## src/rtl/life_grid_reader.sv

```systemverilog
// Captures an N x N cell grid on request and streams it row by row over a valid/ready handshake.
// Optional STILL_LIFE_DETECT_EN adds a 'stable' output flagging a capture identical to the previous one.
module life_grid_reader #(
  parameter int unsigned N = 4,
  localparam int unsigned IW = ($clog2(N) > 1) ? $clog2(N) : 1
) (
  input  logic            clk,
  input  logic            nrst,
  input  logic [N*N-1:0]  cells,
  input  logic            snap_req,
  output logic            busy,
  output logic            row_valid,
  input  logic            row_ready,
  output logic [N-1:0]    row_data,
  output logic [IW-1:0]   row_idx,
  output logic            row_last,
`ifdef STILL_LIFE_DETECT_EN
  output logic            stable,
`endif
  output logic            overrun
);

  typedef enum logic {IDLE, SEND} state_e;

  state_e           state_q, state_d;
  logic [N*N-1:0]   snap_q, snap_d;
  logic [IW-1:0]    row_q, row_d;
  logic             overrun_q, overrun_d;
  logic             capture;
  logic             xfer;
  logic             last_row;

  assign last_row = (row_q == IW'(N-1));

  always_comb begin
    state_d   = state_q;
    snap_d    = snap_q;
    row_d     = row_q;
    overrun_d = overrun_q;
    capture   = 1'b0;
    xfer      = (state_q == SEND) && row_ready;

    case (state_q)
      IDLE: begin
        if (snap_req) capture = 1'b1;
      end
      SEND: begin
        if (xfer) begin
          if (last_row) begin
            if (snap_req) begin
              capture = 1'b1;
            end else begin
              state_d = IDLE;
              row_d   = '0;
            end
          end else begin
            row_d = row_q + IW'(1);
          end
        end
        // A request is only honoured when it lands on the final-row handshake.
        if (snap_req && !(xfer && last_row)) overrun_d = 1'b1;
      end
      default: state_d = IDLE;
    endcase

    if (capture) begin
      snap_d  = cells;
      row_d   = '0;
      state_d = SEND;
    end
  end

  always_ff @(posedge clk or negedge nrst) begin
    if (!nrst) begin
      state_q   <= IDLE;
      snap_q    <= '0;
      row_q     <= '0;
      overrun_q <= 1'b0;
    end else begin
      state_q   <= state_d;
      snap_q    <= snap_d;
      row_q     <= row_d;
      overrun_q <= overrun_d;
    end
  end

`ifdef STILL_LIFE_DETECT_EN
  logic stable_q, stable_d;
  logic hist_valid_q, hist_valid_d;

  always_comb begin
    stable_d     = stable_q;
    hist_valid_d = hist_valid_q;
    if (capture) begin
      stable_d     = hist_valid_q && (cells == snap_q);
      hist_valid_d = 1'b1;
    end
  end

  always_ff @(posedge clk or negedge nrst) begin
    if (!nrst) begin
      stable_q     <= 1'b0;
      hist_valid_q <= 1'b0;
    end else begin
      stable_q     <= stable_d;
      hist_valid_q <= hist_valid_d;
    end
  end

  assign stable = stable_q;
`endif

  always_comb begin
    busy      = (state_q == SEND);
    row_valid = (state_q == SEND);
    row_idx   = '0;
    row_last  = 1'b0;
    row_data  = '0;
    if (state_q == SEND) begin
      row_idx  = row_q;
      row_last = last_row;
      for (int unsigned r = 0; r < N; r++) begin
        if (row_q == IW'(r)) row_data = snap_q[r*N +: N];
      end
    end
  end

  assign overrun = overrun_q;

endmodule

```

## config.mk

```make
export PLATFORM = asap7
export DESIGN_NAME = life_grid_reader
export DESIGN_NICKNAME = d
export VERILOG_FILES = /design/src/rtl/life_grid_reader.sv
export SDC_FILE = /design/constraint.sdc
export NUM_CORES = 1
export LEC_CHECK = 0
export BUFFER_PORTS_ARGS = -buffer_cell BUFx2_ASAP7_75t_R
export CAP_MARGIN = 5
export CORE_MARGIN = 1
export CORE_UTILIZATION = 60
export CORNER = BC
export CTS_BUF_LIST = BUFx4_ASAP7_75t_R BUFx8_ASAP7_75t_R
export CTS_CLUSTER_SIZE = 30
export DETAILED_ROUTE_END_ITERATION = 10
export HOLD_SLACK_MARGIN = 12.0
export PLACE_DENSITY_LB_ADDON = 0.3
export SLEW_MARGIN = 40
export SYNTH_ARGS = -nofsm -noshare
export SYNTH_HDL_FRONTEND = slang
export SYNTH_SLANG_ARGS = --single-unit
```

## constraint.sdc

```tcl
# times in ps, capacitances in fF
create_clock -name clk -period 408 [get_ports clk]
set_input_delay 61.2 -clock clk [delete_from_list [all_inputs] [get_ports clk]]
set_output_delay 61.2 -clock clk [all_outputs]
set_load 1 [all_outputs]
```

## asap7_excerpts/config.mk

```make
# From asap7/config.mk (excerpt)
# The design's config.mk overrides what is set with ?=.
export DONT_USE_CELLS          = *x1p*_ASAP7* *xp*_ASAP7*
export DONT_USE_CELLS          += SDF* ICG*
export IO_PLACER_H             ?= M4
export IO_PLACER_V             ?= M5
export PLACE_DENSITY ?= 0.60
export MIN_ROUTING_LAYER       ?= M2
export MIN_CLK_ROUTING_LAYER   ?= M4
export MAX_ROUTING_LAYER       ?= M7
```

## asap7_excerpts/tech.lef

```lef
# From asap7/lef/asap7_tech_1x_201209.lef (excerpt)
LAYER M1
  TYPE ROUTING ;
  DIRECTION VERTICAL ;
  PITCH 0.036 ;
  WIDTH 0.018 ;
END M1
LAYER M2
  TYPE ROUTING ;
  DIRECTION HORIZONTAL ;
  WIDTH 0.018 ;
  PITCH 0.045 0.036 ;
END M2
LAYER M3
  TYPE ROUTING ;
  DIRECTION VERTICAL ;
  PITCH 0.036 ;
  WIDTH 0.018 ;
END M3
LAYER M4
  TYPE ROUTING ;
  DIRECTION HORIZONTAL ;
  PITCH 0.048 ;
  WIDTH 0.024 ;
END M4
LAYER M5
  TYPE ROUTING ;
  DIRECTION VERTICAL ;
  PITCH 0.048 ;
  WIDTH 0.024 ;
END M5
LAYER M6
  TYPE ROUTING ;
  DIRECTION HORIZONTAL ;
  PITCH 0.064 ;
  WIDTH 0.032 ;
END M6
LAYER M7
  TYPE ROUTING ;
  DIRECTION VERTICAL ;
  PITCH 0.064 ;
  WIDTH 0.032 ;
  TYPE ROUTING ;
  DIRECTION VERTICAL ;
END M7
# From asap7/lef/asap7sc7p5t_28_R_1x_220121a.lef (excerpt)
SITE asap7sc7p5t
  CLASS CORE ;
  SIZE 0.054 BY 0.270 ;
END asap7sc7p5t
```

## asap7_excerpts/setRC.tcl

```tcl
# From asap7/setRC.tcl (excerpt)
# Resistance in kohm and capacitance in fF, per um of wire. Final timing uses extracted values instead.
set_layer_rc -layer M2 -resistance 4.62311E-02 -capacitance 1.84542E-01
set_layer_rc -layer M3 -resistance 3.63251E-02 -capacitance 1.53955E-01
set_layer_rc -layer M4 -resistance 2.03083E-02 -capacitance 1.89434E-01
set_layer_rc -layer M5 -resistance 1.93005E-02 -capacitance 1.71593E-01
set_layer_rc -layer M6 -resistance 1.18619E-02 -capacitance 1.76146E-01
set_layer_rc -layer M7 -resistance 1.25311E-02 -capacitance 1.47030E-01
set_wire_rc -signal -resistance 3.23151E-02 -capacitance 1.73323E-01
set_wire_rc -clock -resistance 5.13971E-02 -capacitance 1.44549E-01
```

## asap7_excerpts/cells.lib

```liberty
/* An excerpt, not the whole library; the values are those that the flow read. Cells: for some kinds
   of gate, the type with the most total area after synthesis (run 1). It also covers part of the
   worst setup path after layout (run 1). Delay tables are given for some arcs of that path. Where
   several tables fit an arc's edges, the slowest sets its delay; tables that set no delay on this
   path are left out. Units and nominal conditions, the same in each file, are given once. Other
   cells, attributes and tables are omitted. */
/* asap7/lib/NLDM/asap7sc7p5t_AO_RVT_FF_nldm_211120.lib.gz */
library (asap7sc7p5t_AO_RVT_FF_nldm_211120) {
  delay_model : table_lookup;
  capacitive_load_unit (1,ff);
  leakage_power_unit : "1pW";
  time_unit : "1ps";
  voltage_unit : "1V";
  nom_temperature : 0;
  nom_voltage : 0.77;
  operating_conditions (PVT_0P77V_0C) {
    process : 1;
    temperature : 0;
    voltage : 0.77;
  }
  lu_table_template (delay_template_7x7_x1) {
    variable_1 : input_net_transition;
    variable_2 : total_output_net_capacitance;
  }
  cell (AOI211x1_ASAP7_75t_R) {
    area : 0.17496;
    leakage_power () {
      value : 49.4074;
    }
    pin (Y) {
      direction : output;
      function : "(!A1 * !B * !C) + (!A2 * !B * !C)";
      timing () {
        related_pin : "B";
        timing_sense : negative_unate;
        timing_type : combinational;
        when : "(!A1 * A2 * !C)";
        cell_rise (delay_template_7x7_x1) {
          index_1 ("5, 10, 20, 40, 80, 160, 320");
          index_2 ("0.72, 1.44, 2.88, 5.76, 11.52, 23.04, 46.08");
          values ( \
            "9.34377, 12.1395, 17.6404, 28.5354, 50.2681, 93.6737, 180.503", \
            "10.4852, 13.2972, 18.8207, 29.7336, 51.4898, 94.9293, 181.749", \
            "12.3582, 15.5187, 21.1629, 32.1186, 53.8118, 97.3441, 184.162", \
            "15.0348, 18.7888, 25.3818, 36.9332, 58.7543, 102.183, 188.991", \
            "18.7279, 23.4425, 31.3286, 45.1184, 68.4211, 111.756, 198.486", \
            "24.017, 29.9978, 40.1711, 57.068, 84.7081, 131.072, 218.229", \
            "31.5209, 39.2544, 52.1239, 73.6015, 108.132, 162.845, 256.548" \
          );
        }
      }
    }
    pin (A1) {
      direction : input;
      capacitance : 0.91577;
    }
    pin (A2) {
      direction : input;
      capacitance : 0.997;
    }
    pin (B) {
      direction : input;
      capacitance : 0.975073;
    }
    pin (C) {
      direction : input;
      capacitance : 1.05968;
    }
  }
}
/* asap7/lib/NLDM/asap7sc7p5t_INVBUF_RVT_FF_nldm_220122.lib.gz */
library (asap7sc7p5t_INVBUF_RVT_FF_nldm_211120) {
  cell (BUFx6f_ASAP7_75t_R) {
    area : 0.1458;
    leakage_power () {
      value : 260.93;
    }
    pin (Y) {
      direction : output;
      function : "A";
    }
    pin (A) {
      direction : input;
      capacitance : 1.33316;
    }
  }
}
/* asap7/lib/NLDM/asap7sc7p5t_OA_RVT_FF_nldm_211120.lib.gz */
library (asap7sc7p5t_OA_RVT_FF_nldm_211120) {
  cell (OA211x2_ASAP7_75t_R) {
    area : 0.11664;
    leakage_power () {
      value : 109.87;
    }
    pin (Y) {
      direction : output;
      function : "(A1 * B * C) + (A2 * B * C)";
    }
    pin (A1) {
      direction : input;
      capacitance : 0.541166;
    }
    pin (A2) {
      direction : input;
      capacitance : 0.570419;
    }
    pin (B) {
      direction : input;
      capacitance : 0.437017;
    }
    pin (C) {
      direction : input;
      capacitance : 0.447261;
    }
  }
}
/* asap7/lib/NLDM/asap7sc7p5t_SIMPLE_RVT_FF_nldm_211120.lib.gz */
library (asap7sc7p5t_SIMPLE_RVT_FF_nldm_250407) {
  lu_table_template (delay_template_7x7) {
    variable_1 : input_net_transition;
    variable_2 : total_output_net_capacitance;
  }
  cell (NOR2x2_ASAP7_75t_R) {
    area : 0.1458;
    pin (Y) {
      direction : output;
      function : "(!A * !B)";
      timing () {
        related_pin : "A";
        timing_sense : negative_unate;
        timing_type : combinational;
        cell_fall (delay_template_7x7) {
          index_1 ("5, 10, 20, 40, 80, 160, 320");
          index_2 ("1.44, 2.88, 5.76, 11.52, 23.04, 46.08, 92.16");
          values ( \
            "6.93264, 8.73211, 12.1946, 18.9811, 32.4361, 59.2911, 112.931", \
            "8.44666, 10.2645, 13.7471, 20.5541, 34.041, 60.8854, 114.546", \
            "10.7156, 13.02, 16.8879, 23.7455, 37.2477, 64.1424, 117.774", \
            "13.7775, 16.8085, 21.8272, 29.9906, 43.7167, 70.5953, 124.258", \
            "17.9366, 21.8517, 28.4557, 39.1611, 55.9979, 83.5882, 137.283", \
            "23.6692, 28.6913, 37.2894, 51.4539, 73.5418, 107.884, 163.325", \
            "31.7071, 38.2692, 49.5177, 67.7089, 96.9505, 142.348, 211.687" \
          );
        }
      }
    }
    pin (A) {
      direction : input;
      capacitance : 2.10831;
    }
    pin (B) {
      direction : input;
      capacitance : 2.22658;
    }
  }
}
/* asap7/lib/NLDM/asap7sc7p5t_SEQ_RVT_FF_nldm_220123.lib */
library (asap7sc7p5t_SEQ_RVT_FF_nldm_220123) {
  lu_table_template (delay_template_7x7) {
    variable_1 : input_net_transition;
    variable_2 : total_output_net_capacitance;
  }
  cell (DFFASRHQNx1_ASAP7_75t_R) {
    area : 0.37908;
    leakage_power () {
      value : 190.671;
    }
    pin (QN) {
      direction : output;
      function : "IQN";
      timing () {
        related_pin : "CLK";
        timing_sense : non_unate;
        timing_type : rising_edge;
        cell_rise (delay_template_7x7) {
          index_1 ("5, 10, 20, 40, 80, 160, 320");
          index_2 ("0.72, 1.44, 2.88, 5.76, 11.52, 23.04, 46.08");
          values ( \
            "36.9439, 40.4758, 46.3054, 55.9834, 72.4464, 103.23, 163.707", \
            "38.459, 42.001, 47.8334, 57.5094, 74.0094, 104.727, 165.441", \
            "41.1668, 44.7092, 50.5411, 60.2201, 76.7139, 107.432, 168.159", \
            "45.1073, 48.6359, 54.4694, 64.1477, 80.6348, 111.372, 172.001", \
            "50.24, 53.786, 59.6159, 69.2883, 85.7843, 116.456, 177.253", \
            "56.9003, 60.432, 66.263, 75.9417, 92.3965, 123.158, 183.723", \
            "64.9872, 68.507, 74.3301, 83.9773, 100.474, 131.281, 191.669" \
          );
        }
      }
    }
    pin (CLK) {
      direction : input;
      capacitance : 0.503152;
    }
    pin (D) {
      direction : input;
      capacitance : 0.623429;
    }
    pin (RESETN) {
      direction : input;
      capacitance : 0.802909;
    }
    pin (SETN) {
      direction : input;
      capacitance : 1.16446;
    }
    ff (IQN,IQNN) {
      clear : "!SETN";
      clocked_on : "CLK";
      next_state : "!D";
      preset : "!RESETN";
    }
  }
}
```

Word-level counts from Yosys, hierarchy flattened
Index checks and enable logic that the tools add are counted.
{"block": "word_totals", "ff_bits": 20, "inputBits": 20, "out_inout_bits": 10, "wordCells": 39}
{"block": "classes", "add_sub_neg": 1, "n_eq_ne": 4, "n_mux": 20, "bitwise_logic": 1, "n_reduce_logical": 9}
{"op": "4-bit two-way mux", "count": 5}
{"op": "2-bit two-way mux", "count": 6}
{"op": "1-bit two-way mux", "count": 8}
{"op": "2-bit == test, second input constant", "count": 2}
{"op": "2-bit nonzero test", "count": 2}
{"op": "1-bit logical AND", "count": 3}
{"op": "3-bit != test, second input constant", "count": 1}
{"op": "3-bit AND reduction", "count": 1}
{"op": "2-bit by 1-bit adder with 2-bit output, second input constant", "count": 1}
{"op": "2-bit by 1-bit == test with 1-bit output, second input constant", "count": 1}
{"op": "2-bit logical NOT", "count": 1}
{"op": "1-bit case mux with 2 select lines", "count": 1}
{"op": "2-bit AND reduction", "count": 1}
{"op": "1-bit logical NOT", "count": 1}
{"op": "1-bit inverter", "count": 1}

Depth between registers and ports, before layout
Gate-level depths: netlist (run 1).
{"block": "logic_depth", "ltp_word": 6, "ltp_mapped": 5, "ltp_nobuf": 3}

Least setup slack after synthesis (run 1)
OpenSTA, ideal clock, no wires.
{"block": "synth_timing", "path_kind": "register to output", "start": "register row_q[0]", "end": "output row_data[0]", "t_arrival_ps": 117.1, "required_ps": 346.8, "path_slack_ps": 229.7, "stages_incl_launch_ff": 6, "n_path_buf": 2, "cell_sequence": "DFFASRHQNx1 > BUFx6f > NOR2x2 > BUFx3 > AO21x1 > AOI211x1"}
{"block": "synth_between", "elab_chain_len": 6, "word_cells_on_any_way": 9, "cone_classes": "eq/ne (3); mux (5); reduce/logical (1)"}
{"element": "from (decl)", "line": "27", "source": "logic [IW-1:0] row_q, row_d;"}
{"element": "from (signal assigned)", "line": "82", "source": "row_q <= row_d;"}
{"element": "2-bit logical NOT", "line": "123", "source": "if (row_q == IW'(r)) row_data = snap_q[r*N +: N];"}
{"element": "4-bit two-way mux (3 in series)", "line": "123"}
{"element": "4-bit two-way mux (*)", "line": "123"}
{"element": "4-bit two-way mux (*)", "line": "119", "source": "if (state_q == SEND) begin"}
{"element": "to (decl)", "line": "14", "source": "output logic [N-1:0] row_data,"}
Mark *: on every way between the ends. The rest lies on a longest branch, timed or not.

Final worst setup path (run 1)
{"block": "layout_timing", "start": "register row_q[0]", "end": "output row_data[2]"}
The elaborated chain is that of the path after synthesis.

The excerpt's cells in the synthesized netlist (run 1)
{"cell_type": "DFFASRHQNx1", "count": 20, "area_um2": 7.582}
{"cell_type": "AOI211x1", "count": 20, "area_um2": 3.499}
{"cell_type": "OA211x2", "count": 4, "area_um2": 0.467}
{"cell_type": "BUFx6f", "count": 3, "area_um2": 0.437}
{"cell_type": "NOR2x2", "count": 1, "area_um2": 0.146}
{"cell_type": "other types (16)", "count": 56, "area_um2": 4.884}
{"cell_type": "total", "count": 104, "area_um2": 17.015}

Cell delays on the worst setup path of the routed design (run 1)
With extracted wires. A load is pins plus wire; the timer also models wire resistance, so a delay can differ from the table's value at that load.
{"block": "layout_path_start", "path_kind": "register to output", "launch_clock_arrival_ps": 39.2}
{"cell_type": "DFFASRHQNx1", "pins": "CLK to QN", "edges": "rise to rise", "wire_delay_in_ps": 0.0, "input_transition_ps": 17.5, "fanout": 9, "load_fF": 8.73, "cell_delay_ps": 67.3, "t_out_ps": 106.5}
{"cell_type": "NOR2x2", "pins": "A to Y", "edges": "rise to fall", "wire_delay_in_ps": 1.4, "input_transition_ps": 63.6, "fanout": 23, "load_fF": 22.52, "cell_delay_ps": 49.1, "t_out_ps": 157.0}
{"cell_type": "AO21x1", "pins": "A2 to Y", "edges": "fall to fall", "wire_delay_in_ps": 3.1, "input_transition_ps": 73.3, "fanout": 1, "load_fF": 1.21, "cell_delay_ps": 27.2, "t_out_ps": 187.2}
{"cell_type": "AOI211x1", "pins": "B to Y", "edges": "fall to rise", "wire_delay_in_ps": 0.1, "input_transition_ps": 11.0, "fanout": 1, "load_fF": 0.73, "cell_delay_ps": 10.7, "t_out_ps": 198.0}
{"cell_type": "BUFx2", "pins": "A to Y", "edges": "rise to rise", "wire_delay_in_ps": 0.1, "input_transition_ps": 14.9, "fanout": 1, "load_fF": 1.15, "cell_delay_ps": 15.2, "t_out_ps": 213.3}
{"block": "layout_capture", "t_arrival_ps": 213.4, "required_ps": 346.8, "path_slack_ps": 133.4}

==> results of run 1 <==
[worst max-delay path, stage by stage, from the launching register on]
cell	delay (ps)
DFFASRHQNx1	67
NOR2x2	49
AO21x1	27
AOI211x1	11
BUFx2	15
[metal layers]
layer,part of all wire,global-route usage,wire length [um],vias to the layer above
M7,0,0,0,-
M6,0,0,0,0
M5,0.051,0.03210,16,0
M4,0.093,0.02818,29,21
M3,0.50,0.1603,158,78
M2,0.35,0.1785,108,592
M1,-,-,-,437
[through the flow]
step | setup slack (ps) | util | hold slack, ps | cells
final | 133.4 | 0.7599 | 27.39 | 185
after global routing | 126.5 | 0.7599 | 29.35 | 185
after CTS | 135.6 | 0.7599 | 29.83 | 185
after detailed placement | 179.6 | 0.7422 | 47.21 | 181
after global placement | 182.6 | 0.7422 | 45.83 | 181
after floorplan | 229.7 | - | 44.30 | 123
[registers in the layout (all words and copies together), names as in the netlist]
signal,flops
busy,1
overrun,1
row_q,2
snap_q,16
[Yosys cell counts, drive strengths merged]
library cell  count
OR2               5
NAND2             1
OR3               1
DFFASRHQN        20
AO21             23
INV               8
XNOR2             1
BUF               9
NOR2              3
TIEHI             1
AND3              1
AOI21             2
AND2              4
AO32              1
OA211             4
AOI211           20
[power by group through the flow]
stage | Clock, mW | Sequential (mW) | Combinational [mW]
after floorplan | 0 | 0.147 | 0.185
after global placement | 0 | 0.163 | 0.196
after detailed placement | 0 | 0.165 | 0.198
after CTS | 0.0522 | 0.163 | 0.198
after global routing | 0.0541 | 0.164 | 0.209
final | 0.0522 | 0.163 | 0.198
[kinds of logic (layout without fill, tap and decap cells)]
logic type | after synthesis | in the layout | synth area share
compound gates | 50 | 50 | 0.3805
other cells | 1 | 20 | 0.002571
simple gates | 15 | 15 | 0.08740
buf+inv | 17 | 41 | 0.07455
xor+xnor | 1 | 1 | 0.009426
flops | 20 | 20 | 0.4456
[worst max path at each step]
| stage | to | from | slack, ps | cells after the start |
|---|---|---|---|---|
| after detailed placement | row_data[0] | row_q[0]$_DFFE_PN0P_ | 180 | 4 |
| final | row_data[2] | row_q[0]$_DFFE_PN0P_ | 133 | 4 |
| after global placement | row_data[2] | row_q[0]$_DFFE_PN0P_ | 183 | 4 |
| after CTS | row_data[2] | row_q[0]$_DFFE_PN0P_ | 136 | 4 |
| after floorplan | row_data[0] | row_q[0]$_DFFE_PN0P_ | 230 | 5 |
| after global routing | row_data[2] | row_q[0]$_DFFE_PN0P_ | 126 | 4 |
[cell type report]
type | instances | area, um^2 | area share
Clock buffer | 4 | 0.4811 | 0.02332
Tap cell | 38 | 1.108 | 0.05371
Sequential cell | 20 | 7.582 | 0.3675
Tie cell | 20 | 0.8748 | 0.04240
Timing Repair Buffer | 29 | 2.114 | 0.1025
Inverter | 8 | 0.3499 | 0.01696
Multi-Input combinational cell | 66 | 8.121 | 0.3936
==> summary.txt, run 1 <==
Floorplanning
  • Core Area: 27.15 um^2
  • Die area: 53.66 um^2
  • Initial core utilization: 0.6267
  • # rows: 19
  • Die X: 7.325 um
  • # IOs: 30
  • Die height: 7.325 um

Detailed routing
  • Vias: 1,128
  • Drc violations: 0
  • Antenna-violating nets left: 0
  • WL per Instance: 1.692 um
  • Starting DRC count in detailed routing: 59
  • WL final: 313 um
  • Vias/cell: around 6.1
  • Drt pass-1 iters: 2

Pwr
  • Part of the power in registers: 0.394
  • Sw power: 0.1529 mW
  • Clock Power Share: 0.127
  • Comb power frac: 0.479
  • Pleak: roughly 8.4 nW
  • Internal power: 0.2595 mW
  • Switch share: 0.3707
  • Worst vdd ir: 8.678 mV
  • Tot Pwr: 0.4124 mW
  • Cell Pwr Density: 19,990 nW/um^2

STA
  • Setup-failing EPs final: 0
  • Minimum clock period: 274.6 ps
  • Relative slew slack: 0.7517
  • Crit share post-route: 0.6731
  • Fin. max-slew vios: 0
  • Clock skew: 2.044 ps
  • Final Hold Fails: 0
  • RSZ-0062 raised after global routing: no
  • Worst Tran Pin Value: just under 80 ps
  • Max Freq: 3.641 GHz
  • Fin Setup TNS: 0 ps

Worst setup path
  • Worst Path Arrival: 213 ps
  • Critical Setup Path Class: reg -> out
  • CP endpoint kind: output pin
  • Critical path startpoint category: flop
  • Critical path fanouts, max: 23
  • Worst R2R Setup Slack: about 210 ps
  • WP data required: about 350 ps
  • R2r worst-path depth: 3
  • RR Endpoint: snap_q[5]$_DFFE_PN0P_
  • FF-to-FF Start: row_q[0]$_DFFE_PN0P_

Final layout
  • Fin nets: 168
  • Commonest non-fill, non-tap cell in the layout: BUFx2
  • Diode count: 0
  • Share of layout cells above drive strength 1: 0.3946
  • Area growth syn-to-layout: 21.25%
  • Design Area, Final: 20.63 um^2
  • Layout fillers: 138
  • Most frequent cells in the layout: BUFx2, AOI211x1, DFFASRHQNx1, TIEHIx1, AO21x1

Global routing
  • Total congestion overflow: 0
  • Largest net degree at the start of global routing: 24
  • First-pass GRT wire length: 538 um
  • Vias in the first global route: 1,156
  • Total track usage: 0.08093

Clock network
  • Root buffer cell: BUFx4
  • Post-CTS Setup Inserts: 0
  • Clock Path Buffers: 2
  • Clock transition at path regs: 18 ps
  • CTS H-tree depth: 1
  • Clock sinks: 20
  • CTS tree: built
  • Total CTS buffers: 3
  • Clk Latency, worst-skew pair: just under 40 ps
  • Hold_buf cts: 0
  • CTS resizes: 0

Logic synthesis
  • Flops & latches, synth: 20
  • Sequential fraction of the synthesis area: 0.4456
  • Mapped cell area: 17.02 um^2
  • Avg Cell Area, Syn: 0.1636 um^2
  • Yosys top cell area share: 0.4456
  • Mapped Cells: 104
  • Synth Warn #: 1
  • Synth cell types: 21
  • Leading area contributor after synthesis: DFFASRHQNx1
  • Synth area leaders: DFFASRHQNx1, AOI211x1, AO21x1

Placement
  • Buffers on Ports: 29
  • Routability Congestion: approximately 0.47
  • Detail Placement HPWL: between 200 and 250 um
  • Post-placement cell area: 20.15 um^2

Hold path
  • Worst min path class: in -> async

Run status
  • Status: completed

Job
  • # Max-Cap Violations: 0
No activity file was read; power rests on OpenSTA's default activity.
==> run 2, diff against run 1 <==
--- a/config.mk
+++ b/config.mk
@@ -5,10 +5,11 @@
 export SDC_FILE = /design/constraint.sdc
 export NUM_CORES = 1
 export LEC_CHECK = 0
+export ABC_AREA = 1
 export BUFFER_PORTS_ARGS = -buffer_cell BUFx2_ASAP7_75t_R
 export CAP_MARGIN = 5
 export CORE_MARGIN = 1
-export CORE_UTILIZATION = 60
+export CORE_UTILIZATION = 56
 export CORNER = BC
 export CTS_BUF_LIST = BUFx4_ASAP7_75t_R BUFx8_ASAP7_75t_R
 export CTS_CLUSTER_SIZE = 30
==> constraint.sdc (replaced) <==
# times in ps, capacitances in fF
create_clock -name clk -period 285 [get_ports clk]
set_input_delay 42.75 -clock clk [delete_from_list [all_inputs] [get_ports clk]]
set_output_delay 42.75 -clock clk [all_outputs]
set_load 1 [all_outputs]
==> summary.txt, run 2 <==
Run status
  • Status: completed

Placement
  • Buffers on Ports: 29
  • Detail Placement HPWL: between 200 and 300 um
  • Pre-CTS setup slack: 68.77 ps
  • Routability Congestion: 0.4698

Final layout
  • Fin nets: 211
  • Most frequent cells in the layout: INVx1, OAI21x1, BUFx2
  • Largest Register: snap_q
  • Share of layout cells above drive strength 1: 0.2116
  • Multi-input gate area: 8.121 um^2
  • Area growth syn-to-layout: 20.96%
  • Commonest non-fill, non-tap cell in the layout: INVx1
  • Max reg flops: 16
  • Storage cell area: about 7.6 um^2
  • Biggest regs: snap_q: 16 flops, row_q: 2 flops
  • Diode count: 0
  • Layout fillers: 176

Worst setup path
  • FF-to-FF Start: row_q[0]$_DFFE_PN0P_
  • Slowest cell on crit path: DFFASRHQNx1
  • Cell family with most CP delay: flip-flops
  • Worst Path Arrival: 216 ps
  • Critical path startpoint category: flop
  • CP endpoint kind: output pin
  • Buffers and inverters on the worst path: 2
  • R2r worst-path depth: 5
  • Worst path max stage delay: 72 ps
  • RR Endpoint: snap_q[7]$_DFFE_PN0P_
  • Critical path fanouts, max: 9
  • Worst R2R Setup Slack: roughly 71 ps
  • Critical path, cell by cell: INVx1 > NOR2x1 > NAND2x1 > AOI21x1 > BUFx2
  • Critical Setup Path Class: reg -> out
  • WP data required: 242 ps

Clock network
  • CTS H-tree depth: 1
  • CTS tree: built
  • Hold_buf cts: 0
  • Clock Path Buffers: 2
  • CTS resizes: 0
  • Root buffer cell: BUFx4
  • Total CTS buffers: 3
  • Clk Latency, worst-skew pair: 38 ps
  • Post-CTS Setup Inserts: 0
  • Clock transition at path regs: 16 ps
  • Clock sinks: 20

Detailed routing
  • Vias: 1,276
  • DR WL M3: approximately 160 um
  • Vias/cell: 5.572
  • WL final: approximately 310 um
  • M2 wire length: about 100 um
  • Antenna-violating nets left: 0
  • M4 routed WL: 31 um
  • Starting DRC count in detailed routing: 17
  • WL per Instance: around 1.3 um
  • Drt pass-1 iters: 2
  • Drc violations: 0

Floorplanning
  • # rows: 20
  • Initial core utilization: 0.5952
  • # IOs: 30
  • Die height: 7.704 um
  • Die X: 7.704 um
  • Die area: between 50 and 60 um^2
  • Core Area: 30.62 um^2

STA
  • Final Hold Fails: 0
  • Relative slew slack: 0.5942
  • Minimum clock period: between 200 and 300 ps
  • Max Freq: 3.863 GHz
  • Crit share post-route: 0.9084
  • Setup-failing EPs final: 0
  • Worst Tran Pin Value: 129.9 ps
  • Clock skew: between 1 and 1.5 ps
  • Fin. max-slew vios: 0
  • Final worst setup slack: 26.11 ps
  • RSZ-0062 raised after global routing: no
  • Fin Setup TNS: 0 ps

Logic synthesis
  • Synth area leaders: DFFASRHQNx1, OAI21x1, INVx1
  • Mapped cell area: between 15 and 20 um^2
  • Synth cell types: 18
  • Flops & latches, synth: 20
  • Top_reg_cell synth: DFFASRHQNx1
  • Most numerous cell in the Yosys netlist: INVx1
  • Yosys top cell area share: 0.4160
  • Synth Warn #: 1
  • Top cells by count, synth: INVx1, OAI21x1, DFFASRHQNx1, NOR2x1, AOI21x1
  • Avg Cell Area, Syn: 0.1274 um^2
  • Mapped Cells: approximately 140
  • Post-synthesis async set-or-reset flop share: 1.000
  • Sequential fraction of the synthesis area: 0.4160
  • Leading area contributor after synthesis: DFFASRHQNx1

Pwr
  • Pleak: 9.176 nW
  • Cell Pwr Density: between 20,000 and 30,000 nW/um^2
  • Worst vdd ir: 13.00 mV

Global routing
  • Largest net degree at the start of global routing: 21
  • Total congestion overflow: 0
  • First-pass GRT wire length: 544 um
  • Vias in the first global route: 1,322
  • Total track usage: 0.07071

Hold path
  • Worst min path class: in -> async

Job
  • # Max-Cap Violations: 0
run 2: report_power, final:
| group | switching, mW | total [mW] | internal [mW] |
|---|---|---|---|
| combinational | 0.186 | 0.317 | 0.131 |
| sequential | 0.0441 | 0.210 | 0.166 |
| clock | 0.0307 | 0.0561 | 0.0254 |
| total | 0.261 | 0.583 | 0.322 |
run 2: layer usage:
metal	up-vias	part of all wire	global-route usage
M1	511	-	-
M5	0	0.055	0.03004
M4	17	0.10	0.02593
M7	-	0	0
M6	0	0	0
M2	677	0.33	0.1411
M3	71	0.51	0.1480
run 2: layout make-up:
cell class,instances,area share
well taps,40,0.05291
multi-input cells,76,0.3684
repair buffers,31,0.1038
clock buffers,3,0.01389
flip-flops and latches,20,0.3439
inverters,39,0.07738
tie cells,20,0.03968
run 2: cells by family after synthesis:
| family | after synthesis | synth area share |
|---|---|---|
| AOI/OAI and AO/OA | 52 | 0.3232 |
| buffers and inverters | 46 | 0.1360 |
| DFF | 20 | 0.4160 |
| and+or+nand+nor | 24 | 0.1224 |
| other | 1 | 0.002400 |
run 2: through the flow:
| stage | cell area, um^2 | utilization | cells | total power, mW | hold slack (ps) |
|---|---|---|---|---|---|
| global placement | 21.74 | 0.7100 | 226 | 0.5254 | 44.97 |
| floorplan | 19.06 | - | 162 | 0.4835 | 25.85 |
| global route | 22.05 | 0.7200 | 229 | 0.6077 | 12.72 |
| finish | 22.05 | 0.7200 | 229 | 0.5826 | 11.43 |
| CTS | 22.05 | 0.7200 | 229 | 0.5865 | 12.81 |
| detailed placement | 21.74 | 0.7100 | 226 | 0.5319 | 45.53 |
run 2: how the worst max path moves through the flow:
stage,startpoint,end,cells past startpoint
after floorplan,row_q[1]$_DFFE_PN0P_,row_data[0],5
after global placement,row_q[1]$_DFFE_PN0P_,row_data[0],5
after detailed placement,row_q[1]$_DFFE_PN0P_,row_data[0],5
after CTS,row_q[1]$_DFFE_PN0P_,row_data[0],5
after global routing,row_q[1]$_DFFE_PN0P_,row_data[0],5
final,row_q[1]$_DFFE_PN0P_,row_data[0],5
run 2: worst register-to-register path, stage by stage (launching register included):
cell	delay (ps)
DFFASRHQNx1	75
NOR2x2	26
AOI21x1	47
BUFx3	35
OAI21x1	11
OAI21x1	7
==> run 3, diff against run 2 <==
--- a/config.mk
+++ b/config.mk
@@ -8,7 +8,7 @@
 export ABC_AREA = 1
 export BUFFER_PORTS_ARGS = -buffer_cell BUFx2_ASAP7_75t_R
 export CAP_MARGIN = 5
-export CORE_MARGIN = 1
+export CORE_MARGIN = 1.2
 export CORE_UTILIZATION = 56
 export CORNER = BC
 export CTS_BUF_LIST = BUFx4_ASAP7_75t_R BUFx8_ASAP7_75t_R
@@ -16,6 +16,7 @@
 export DETAILED_ROUTE_END_ITERATION = 10
 export HOLD_SLACK_MARGIN = 12.0
 export PLACE_DENSITY_LB_ADDON = 0.3
+export REMOVE_ABC_BUFFERS = 1
 export SLEW_MARGIN = 40
 export SYNTH_ARGS = -nofsm -noshare
 export SYNTH_HDL_FRONTEND = slang
==> summary.txt, run 3 (synthesis results as in run 2) <==
Run status
  • Status: completed

Clock network
  • Total CTS buffers: 3
  • Clk Latency, worst-skew pair: 38 ps
  • Post-CTS Setup Inserts: 0
  • Clock Path Buffers: 2
  • CTS H-tree depth: 1
  • Root buffer cell: BUFx4
  • Clock transition at path regs: 15 ps
  • Hold_buf cts: 0
  • CTS resizes: 0
  • CTS tree: built
  • Clock sinks: 20

Worst setup path
  • Slowest cell on crit path: DFFASRHQNx1
  • FF-to-FF Start: row_q[0]$_DFFE_PN0P_
  • Critical path startpoint category: flop
  • Buffers and inverters on the worst path: 2
  • Worst R2R Setup Slack: between 80 and 90 ps
  • Critical path, cell by cell: INVx1 > NOR2x1 > NAND2x1 > AOI21x1 > BUFx2
  • WP data required: 242 ps
  • Critical path fanouts, max: 9
  • Critical Setup Path Class: reg -> out
  • Worst path max stage delay: between 70 and 80 ps
  • Worst Path Arrival: between 200 and 250 ps
  • R2r worst-path depth: 5
  • Cell family with most CP delay: flip-flops
  • RR Endpoint: snap_q[4]$_DFFE_PN0P_
  • CP endpoint kind: output pin

Floorplanning
  • Die height: 8.104 um
  • # IOs: 30
  • Die X: 8.104 um
  • Initial core utilization: 0.6010
  • # rows: 20
  • Die area: 65.67 um^2
  • Core Area: 30.33 um^2

Final layout
  • Largest Register: snap_q
  • Commonest non-fill, non-tap cell in the layout: INVx1
  • Final core utilization: 0.7269
  • Layout fillers: 182
  • Diode count: 0
  • Max reg flops: 16
  • Fin nets: 211
  • Share of layout cells above drive strength 1: 0.2116
  • Biggest regs: snap_q: 16 flops, row_q: 2 flops
  • Most frequent cells in the layout: INVx1, OAI21x1, BUFx2
  • Post-Layout Cell Count: between 200 and 250
  • Design Area, Final: 22.05 um^2
  • Area growth syn-to-layout: 20.96%

Placement
  • Post-placement cell area: 21.74 um^2
  • Buffers on Ports: 29
  • Detail Placement HPWL: 257.4 um
  • Placed insts: ~230
  • Pre-CTS setup slack: 71.56 ps
  • Routability Congestion: 0.4705

Global routing
  • Total congestion overflow: 0
  • First-pass GRT wire length: 531 um
  • Largest net degree at the start of global routing: 21
  • Vias in the first global route: 1,252
  • Total track usage: 0.06126

Pwr
  • Pleak: 9.176 nW
  • Tot Pwr: between 0.5 and 0.6 mW
  • Worst vdd ir: 15.20 mV
  • Cell Pwr Density: 26,410 nW/um^2

Job
  • # Max-Cap Violations: 0

Hold path
  • Worst min path class: in -> async

Detailed routing
  • WL per Instance: 1.358 um
  • Drt pass-1 iters: 2
  • Starting DRC count in detailed routing: 7
  • Antenna-violating nets left: 0
  • WL final: between 300 and 400 um
  • Drc violations: 0
  • Vias/cell: 5.590
  • Vias: 1,280

STA
  • Final Hold Fails: 0
  • Minimum clock period: about 260 ps
  • Final worst setup slack: 27.32 ps
  • Clock skew: 1.494 ps
  • RSZ-0062 raised after global routing: no
  • Setup-failing EPs final: 0
  • WHS: 11.62 ps
  • Fin Setup TNS: 0 ps
  • Fin. max-slew vios: 0
  • Max Freq: roughly 3.9 GHz
  • Worst Tran Pin Value: 129.5 ps
  • Crit share post-route: 0.9041
  • Relative slew slack: 0.5953
==> run 3: layer usage <==
metal / routed length [um] / track usage / vias to the layer above
M1: - / - / 511
M2: 108 / 0.1252 / 678
M3: 154 / 0.1246 / 72
M4: 28 / 0.02030 / 19
M5: 19 / 0.03023 / 0
M6: 0 / 0 / 0
M7: 0 / 0 / -
==> run 3: report_power, final <==
group          internal [mW]  switching [mW]  total [mW]
clock                 0.0254          0.0306      0.0560
sequential             0.165          0.0433       0.209
combinational          0.131           0.187       0.317
==> run 3: worst register-to-register path, delay by kind of cell, from the launching register on <==
family,cells,stage delay [ps]
flops,1,74
buf+inv,1,34
compound gates,3,55
simple gates,1,26
==> run 3: area by class of cell <==
cell class                      instances  area (um^2)  share of cell area
Tap cell                               40        1.166             0.05291
Clock buffer                            3       0.3062             0.01389
Timing Repair Buffer                   31        2.289              0.1038
Inverter                               39        1.706             0.07738
Tie cell                               20       0.8748             0.03968
Sequential cell                        20        7.582              0.3439
Multi-Input combinational cell         76        8.121              0.3684
==> run 3: worst max path at each step <==
stage                         startpoint                    to  slack, ps  cells after the start
floorplan           row_q[0]$_DFFE_PN0P_  row_q[0]$_DFFE_PN0P_         80                      4
global placement    row_q[1]$_DFFE_PN0P_           row_data[1]         74                      5
detailed placement  row_q[1]$_DFFE_PN0P_           row_data[0]         72                      5
CTS                 row_q[1]$_DFFE_PN0P_           row_data[1]         28                      5
global route        row_q[1]$_DFFE_PN0P_           row_data[0]         19                      5
finish              row_q[1]$_DFFE_PN0P_           row_data[1]         27                      5
